File: src/rtl/pe_array_sched.sv
// pe_array_sched: job scheduler for the 2x16 PE array.
// Takes a job descriptor (A accumulators, K MAC steps each). Accepts operand
// beats with a valid/ready handshake and drives the array's add_number, keep
// and rounder_en controls in the same cycle as the beat. Counts rounder_valid
// returns to signal job completion. Operand data bypasses this block.
//
// Ports:
//   i_clk, i_rst           clock, asynchronous active-high reset
//   i_start                job request (sampled in IDLE only)
//   i_cfg_k_len[KW]        MAC steps per accumulator (K >= 1), latched on start
//   i_cfg_acc_num[4]       accumulators minus one (A = acc_num + 1)
//   i_abort                synchronous job kill
//   i_in_valid / o_in_ready  operand beat handshake
//   o_pe_add_number[4]     accumulator select to the array
//   o_pe_keep              hold all accumulators
//   o_pe_rounder_en        rounding request to the array
//   i_pe_rounder_valid     rounding result return from the array
//   o_busy, o_done, o_err  status: busy, completion pulse, sticky drain timeout
module pe_array_sched #(
  parameter int unsigned KW        = 8,
  parameter int unsigned DRAIN_MAX = 15
) (
  input  logic          i_clk,
  input  logic          i_rst,
  input  logic          i_start,
  input  logic [KW-1:0] i_cfg_k_len,
  input  logic [3:0]    i_cfg_acc_num,
  input  logic          i_abort,
  input  logic          i_in_valid,
  output logic          o_in_ready,
  output logic [3:0]    o_pe_add_number,
  output logic          o_pe_keep,
  output logic          o_pe_rounder_en,
  input  logic          i_pe_rounder_valid,
  output logic          o_busy,
  output logic          o_done,
  output logic          o_err
);

  localparam int unsigned AW  = 4;
  localparam int unsigned RW  = 5;
  localparam int unsigned DCW = (DRAIN_MAX < 1) ? 1 : $clog2(DRAIN_MAX + 1);

  typedef enum logic [2:0] {
    S_IDLE,
    S_MAC,
    S_ROUND,
    S_DRAIN,
    S_DONE
  } state_t;

  state_t          r_state,     w_state_nxt;
  logic [KW-1:0]   r_k_len,     w_k_len_nxt;
  logic [AW-1:0]   r_acc_last,  w_acc_last_nxt;
  logic [AW-1:0]   r_acc_cnt,   w_acc_cnt_nxt;
  logic [KW-1:0]   r_k_cnt,     w_k_cnt_nxt;
  logic [RW-1:0]   r_ret_cnt,   w_ret_cnt_nxt;
  logic [DCW-1:0]  r_drain_cnt, w_drain_cnt_nxt;
  logic            r_err,       w_err_nxt;

  logic            w_busy;
  logic            w_fire;
  logic [RW-1:0]   w_acc_total;
  logic [RW-1:0]   w_ret_sum;

  // State and counter registers
  always_ff @(posedge i_clk or posedge i_rst) begin
    if (i_rst) begin
      r_state     <= S_IDLE;
      r_k_len     <= '0;
      r_acc_last  <= '0;
      r_acc_cnt   <= '0;
      r_k_cnt     <= '0;
      r_ret_cnt   <= '0;
      r_drain_cnt <= '0;
      r_err       <= 1'b0;
    end else begin
      r_state     <= w_state_nxt;
      r_k_len     <= w_k_len_nxt;
      r_acc_last  <= w_acc_last_nxt;
      r_acc_cnt   <= w_acc_cnt_nxt;
      r_k_cnt     <= w_k_cnt_nxt;
      r_ret_cnt   <= w_ret_cnt_nxt;
      r_drain_cnt <= w_drain_cnt_nxt;
      r_err       <= w_err_nxt;
    end
  end

  // Next-state, counter update and control decode
  always_comb begin
    w_state_nxt     = r_state;
    w_k_len_nxt     = r_k_len;
    w_acc_last_nxt  = r_acc_last;
    w_acc_cnt_nxt   = r_acc_cnt;
    w_k_cnt_nxt     = r_k_cnt;
    w_ret_cnt_nxt   = r_ret_cnt;
    w_drain_cnt_nxt = '0;
    w_err_nxt       = r_err;

    w_busy          = (r_state != S_IDLE);
    w_fire          = (r_state == S_MAC) && i_in_valid;
    w_acc_total     = RW'(r_acc_last) + RW'(1);
    // A return landing this very cycle counts toward completion in DRAIN
    w_ret_sum       = r_ret_cnt + RW'(i_pe_rounder_valid);

    o_in_ready      = (r_state == S_MAC);
    o_pe_add_number = ((r_state == S_MAC) || (r_state == S_ROUND)) ? r_acc_cnt : '0;
    o_pe_keep       = ~w_fire;
    o_pe_rounder_en = (r_state == S_ROUND);
    o_busy          = w_busy;
    o_done          = (r_state == S_DONE);
    o_err           = r_err;

    if (w_busy && i_pe_rounder_valid) begin
      w_ret_cnt_nxt = r_ret_cnt + RW'(1);
    end

    case (r_state)
      S_IDLE: begin
        // A zero-length job is silently dropped
        if (i_start && (i_cfg_k_len != '0)) begin
          w_k_len_nxt    = i_cfg_k_len;
          w_acc_last_nxt = i_cfg_acc_num;
          w_acc_cnt_nxt  = '0;
          w_k_cnt_nxt    = '0;
          w_ret_cnt_nxt  = '0;
          w_err_nxt      = 1'b0;
          w_state_nxt    = S_MAC;
        end
      end
      S_MAC: begin
        if (w_fire) begin
          if (r_k_cnt == (r_k_len - KW'(1))) begin
            w_k_cnt_nxt = '0;
            w_state_nxt = S_ROUND;
          end else begin
            w_k_cnt_nxt = r_k_cnt + KW'(1);
          end
        end
      end
      S_ROUND: begin
        if (r_acc_cnt == r_acc_last) begin
          w_state_nxt = S_DRAIN;
        end else begin
          w_acc_cnt_nxt = r_acc_cnt + AW'(1);
          w_state_nxt   = S_MAC;
        end
      end
      S_DRAIN: begin
        if (w_ret_sum == w_acc_total) begin
          w_state_nxt = S_DONE;
        end else if (r_drain_cnt == DCW'(DRAIN_MAX)) begin
          w_err_nxt   = 1'b1;
          w_state_nxt = S_DONE;
        end else begin
          w_drain_cnt_nxt = r_drain_cnt + DCW'(1);
        end
      end
      S_DONE: begin
        w_state_nxt = S_IDLE;
      end
      default: begin
        w_state_nxt = S_IDLE;
      end
    endcase

    // Abort overrides every transition, including the final fire and DONE
    if (w_busy && i_abort) begin
      w_state_nxt     = S_IDLE;
      w_acc_cnt_nxt   = '0;
      w_k_cnt_nxt     = '0;
      w_ret_cnt_nxt   = '0;
      w_drain_cnt_nxt = '0;
    end
  end

endmodule

File: config.mk
export PLATFORM = asap7
export DESIGN_NAME = pe_array_sched
export DESIGN_NICKNAME = d
export VERILOG_FILES = /design/src/rtl/pe_array_sched.sv
export SDC_FILE = /design/constraint.sdc
export NUM_CORES = 1
export LEC_CHECK = 0
export BUFFER_PORTS_ARGS = -buffer_cell BUFx2_ASAP7_75t_R
export CAP_MARGIN = 20
export CORE_MARGIN = 1
export CORE_UTILIZATION = 23
export CORNER = BC
export DETAILED_ROUTE_END_ITERATION = 16
export SETUP_SLACK_MARGIN = 50.0
export SLEW_MARGIN = 20
export SYNTH_ARGS = -nofsm -noshare
export SYNTH_HDL_FRONTEND = slang
export SYNTH_SLANG_ARGS = --single-unit
File: constraint.sdc
# times in ps, capacitances in fF
create_clock -name i_clk -period 720 [get_ports i_clk]
set_input_delay 108 -clock i_clk [delete_from_list [all_inputs] [get_ports i_clk]]
set_output_delay 108 -clock i_clk [all_outputs]
set_load 5 [all_outputs]
==> results.cfg <==
[detailed_routing]
final_antenna_net_count = 0
vias = 2561
m4WireLength_um = 39
detail_route.wl_per_cell_um = 1.73
drc = 0
viasPerCell = 6.22
drt-initial-drc-count = 73
wl_m2_um = 279
wl_m3_um = 365
firstDrtPassIters = 3
finalWirelength_um = 711

[logic_synthesis]
synthDominantCellAreaShare_pct = 37.7
synth.avg_cell_area_um2 = 0.143
synth.most_common_cell = DFFASRHQNx1
ys_types = 43
synth_ff_type = DFFASRHQNx1
synth_seq_area_share_pct = 37.7
syn_area_um2 = 37.2
synth-async-reset-ratio_pct = 100
ys_top_cells_by_count = DFFASRHQNx1 (37), INVx1 (25), NAND2x1 (23)
synthCells = 260
yosys_warnings = 1
ys_seq_elements = 37
yosys-top-cells-area = DFFASRHQNx1 (38%), XNOR2x2 (9.0%), NAND2x1 (5.4%), OA21x2 (4.1%), NOR2x1 (3.3%)
yosysTopAreaCell = DFFASRHQNx1

[finish]
layout-drive-gt1-share_pct = 35.6
fill_cells = 708
final_cells = 412
antenna_cells = 0
fin_nets = 337
final_util_pct = 27.8
area_delta_synth_final_pct = 17.5

[global_routing]
m3_usage_pct = 8.62
track_usage_pct = 4.17
grt_overflow = 0
grt_pass1_vias = 2389
grt_first_pass_wirelength_mm = 1.15
grt_max_degree = 32
grt_use_m2_pct = 9.12
grt-busiest-layer = M2
use_m4_pct = 1.17

[clock_network]
ctsResizeCount = 0
cts_tree = built
ctsLongestPathBuffers = 2
insertion_delay_ps = 43
clock-sinks = 37
ctsRootBufferMaster = BUFx4
htree_levels = 2
cts.clk_slew.worst_paths_ps = 18
cts_made_buffers = 5
postCtsHoldBufs = 0
cts_setup_buffers = 0

[hold_path]
worstHoldEndpoint = o_err
worstHoldStart = o_err
hp-class = reg -> reg
min_path_cells = 2

[timing]
finalMaxSlewViolations = 0
tns_ps = 0
rsz0062_at_grt = no
setup-violations-final = 0
relSlewSlack_pct = 66.6
period_needed_ps = 336
hold_viol_final = 0
max_freq_ghz = 2.98
finalCritPeriodShare_pct = 46.7
tightestPinTransition_ps = 107
fin_skew_ps = 2.60

[place]
gp_congestion = 0.501
hpwlAfterDp_um = 541
port_buffers = 27
dp.cells = 404

[critical_path]
r2r_slack_ps = 452
r2r-start = r_k_len[1]
startpoint_type = register
crit_required_ps = 612
critical_path_arrival_ps = 228
reg2reg_depth = 7
path_max_fanout = 9
r2r_end = r_k_cnt[5]
endpoint_kind = output pin
critPathKind = reg -> out

[die]
num_io_pins = 28
start_util_pct = 23.6
num_rows = 46
fp.dieH_um = 14.7
core_area_um2 = 158
die-area_um2 = 217
die_x_um = 14.7

[power_and_ir_drop]
p_per_area_nw_per_um2 = 9450
fin_total_pwr_uw = 414
ir_drop_v = 0.00136
p_leak_uw = 0.0226

[run]
max-cap-violations = 0

[run_status]
status = completed
## critical path: stages (launching register included)
cell,delay [ps]
DFFASRHQNx1,67
NAND2x1,30
NOR2x1,23
NOR2x1,25
NOR2x1,14
BUFx2,23
## power by group
group	switching, µW	internal, µW
Clock	27.4	38.4
Combinational	104	116
Sequential	37.7	90.3
Total	169	244
## registers in the layout, indices dropped and copies added, names as in the netlist
name and count:
r_state 3, r_k_cnt 8, r_k_len 8, r_ret_cnt 5, r_acc_cnt 4, o_err 1, r_drain_cnt 4, r_acc_last 4
## cells by family (layout without fill, tap and decap cells)
kind of cell           after synthesis  in the layout  share of synthesized area (%)
AND/OR/NAND/NOR                    108            108                           29.2
AO/OA/AOI/OAI                       45             45                           13.5
buffers and inverters               39             63                           6.50
flip-flops                          37             37                           37.7
XOR/XNOR                            30             30                           13.0
other                                1             37                          0.117
## per-layer routing
metal	part of all wire [%]	vias up
M7	0	-
M6	0	0
M5	3.8	0
M4	5.5	27
M3	51	107
M2	39	1470
M1	-	957
## through the flow
stage	hold WS [ps]	setup WS, ps	instance area (µm²)
6_report	47.0	384	43.8
5_1_grt	48.5	376	43.8
2_1_floorplan	46.7	440	38.8
3_3_place_gp	46.8	427	42.3
3_5_place_dp	47.7	426	42.7
4_1_cts	48.1	384	43.8
## area by class of cell
type / instances / area (µm²) / area share [%]
Multi-Input combinational cell: 183 / 20.7 / 47.4
Sequential cell: 37 / 14.0 / 32.1
Tap cell: 92 / 2.68 / 6.13
Timing Repair Buffer: 29 / 2.35 / 5.36
Tie cell: 37 / 1.62 / 3.70
Inverter: 26 / 1.24 / 2.83
Clock buffer: 8 / 1.09 / 2.50
## cell usage in the layout (no fill, tap or decap), drive strengths merged, types with 2 or more instances in the layout
| cell type | Yosys | layout |
|---|---|---|
| NAND2 | 24 | 24 |
| BUF | 13 | 37 |
| TIEHI | 1 | 37 |
| OAI21 | 7 | 7 |
| DFFASRHQN | 37 | 37 |
| OR3 | 7 | 7 |
| OR4 | 9 | 9 |
| AO32 | 2 | 2 |
| OA211 | 3 | 3 |
| AO21 | 11 | 11 |
| OR2 | 7 | 7 |
| INV | 26 | 26 |
| NAND3 | 5 | 5 |
| AND5 | 4 | 4 |
| OA21 | 15 | 15 |
| NOR2 | 14 | 14 |
| AND3 | 13 | 13 |
| XNOR2 | 22 | 22 |
| AND4 | 10 | 10 |
| XOR2 | 8 | 8 |
| NOR3 | 2 | 2 |
| AND2 | 12 | 12 |
## how the worst max path moves through the flow
stage                  startpoint                 end  slack, ps  depth (start not counted)
2_1_floorplan  i_pe_rounder_valid          r_state[2]        440                          8
3_3_place_gp       i_cfg_k_len[6]          r_k_cnt[7]        427                          8
3_5_place_dp       i_cfg_k_len[6]          r_k_cnt[7]        426                          8
4_1_cts                r_state[0]  o_pe_add_number[1]        384                          5
5_1_grt                r_state[0]  o_pe_add_number[1]        376                          5
6_report               r_state[0]  o_pe_add_number[1]        384                          5
(Power assumes the default switching activity.)
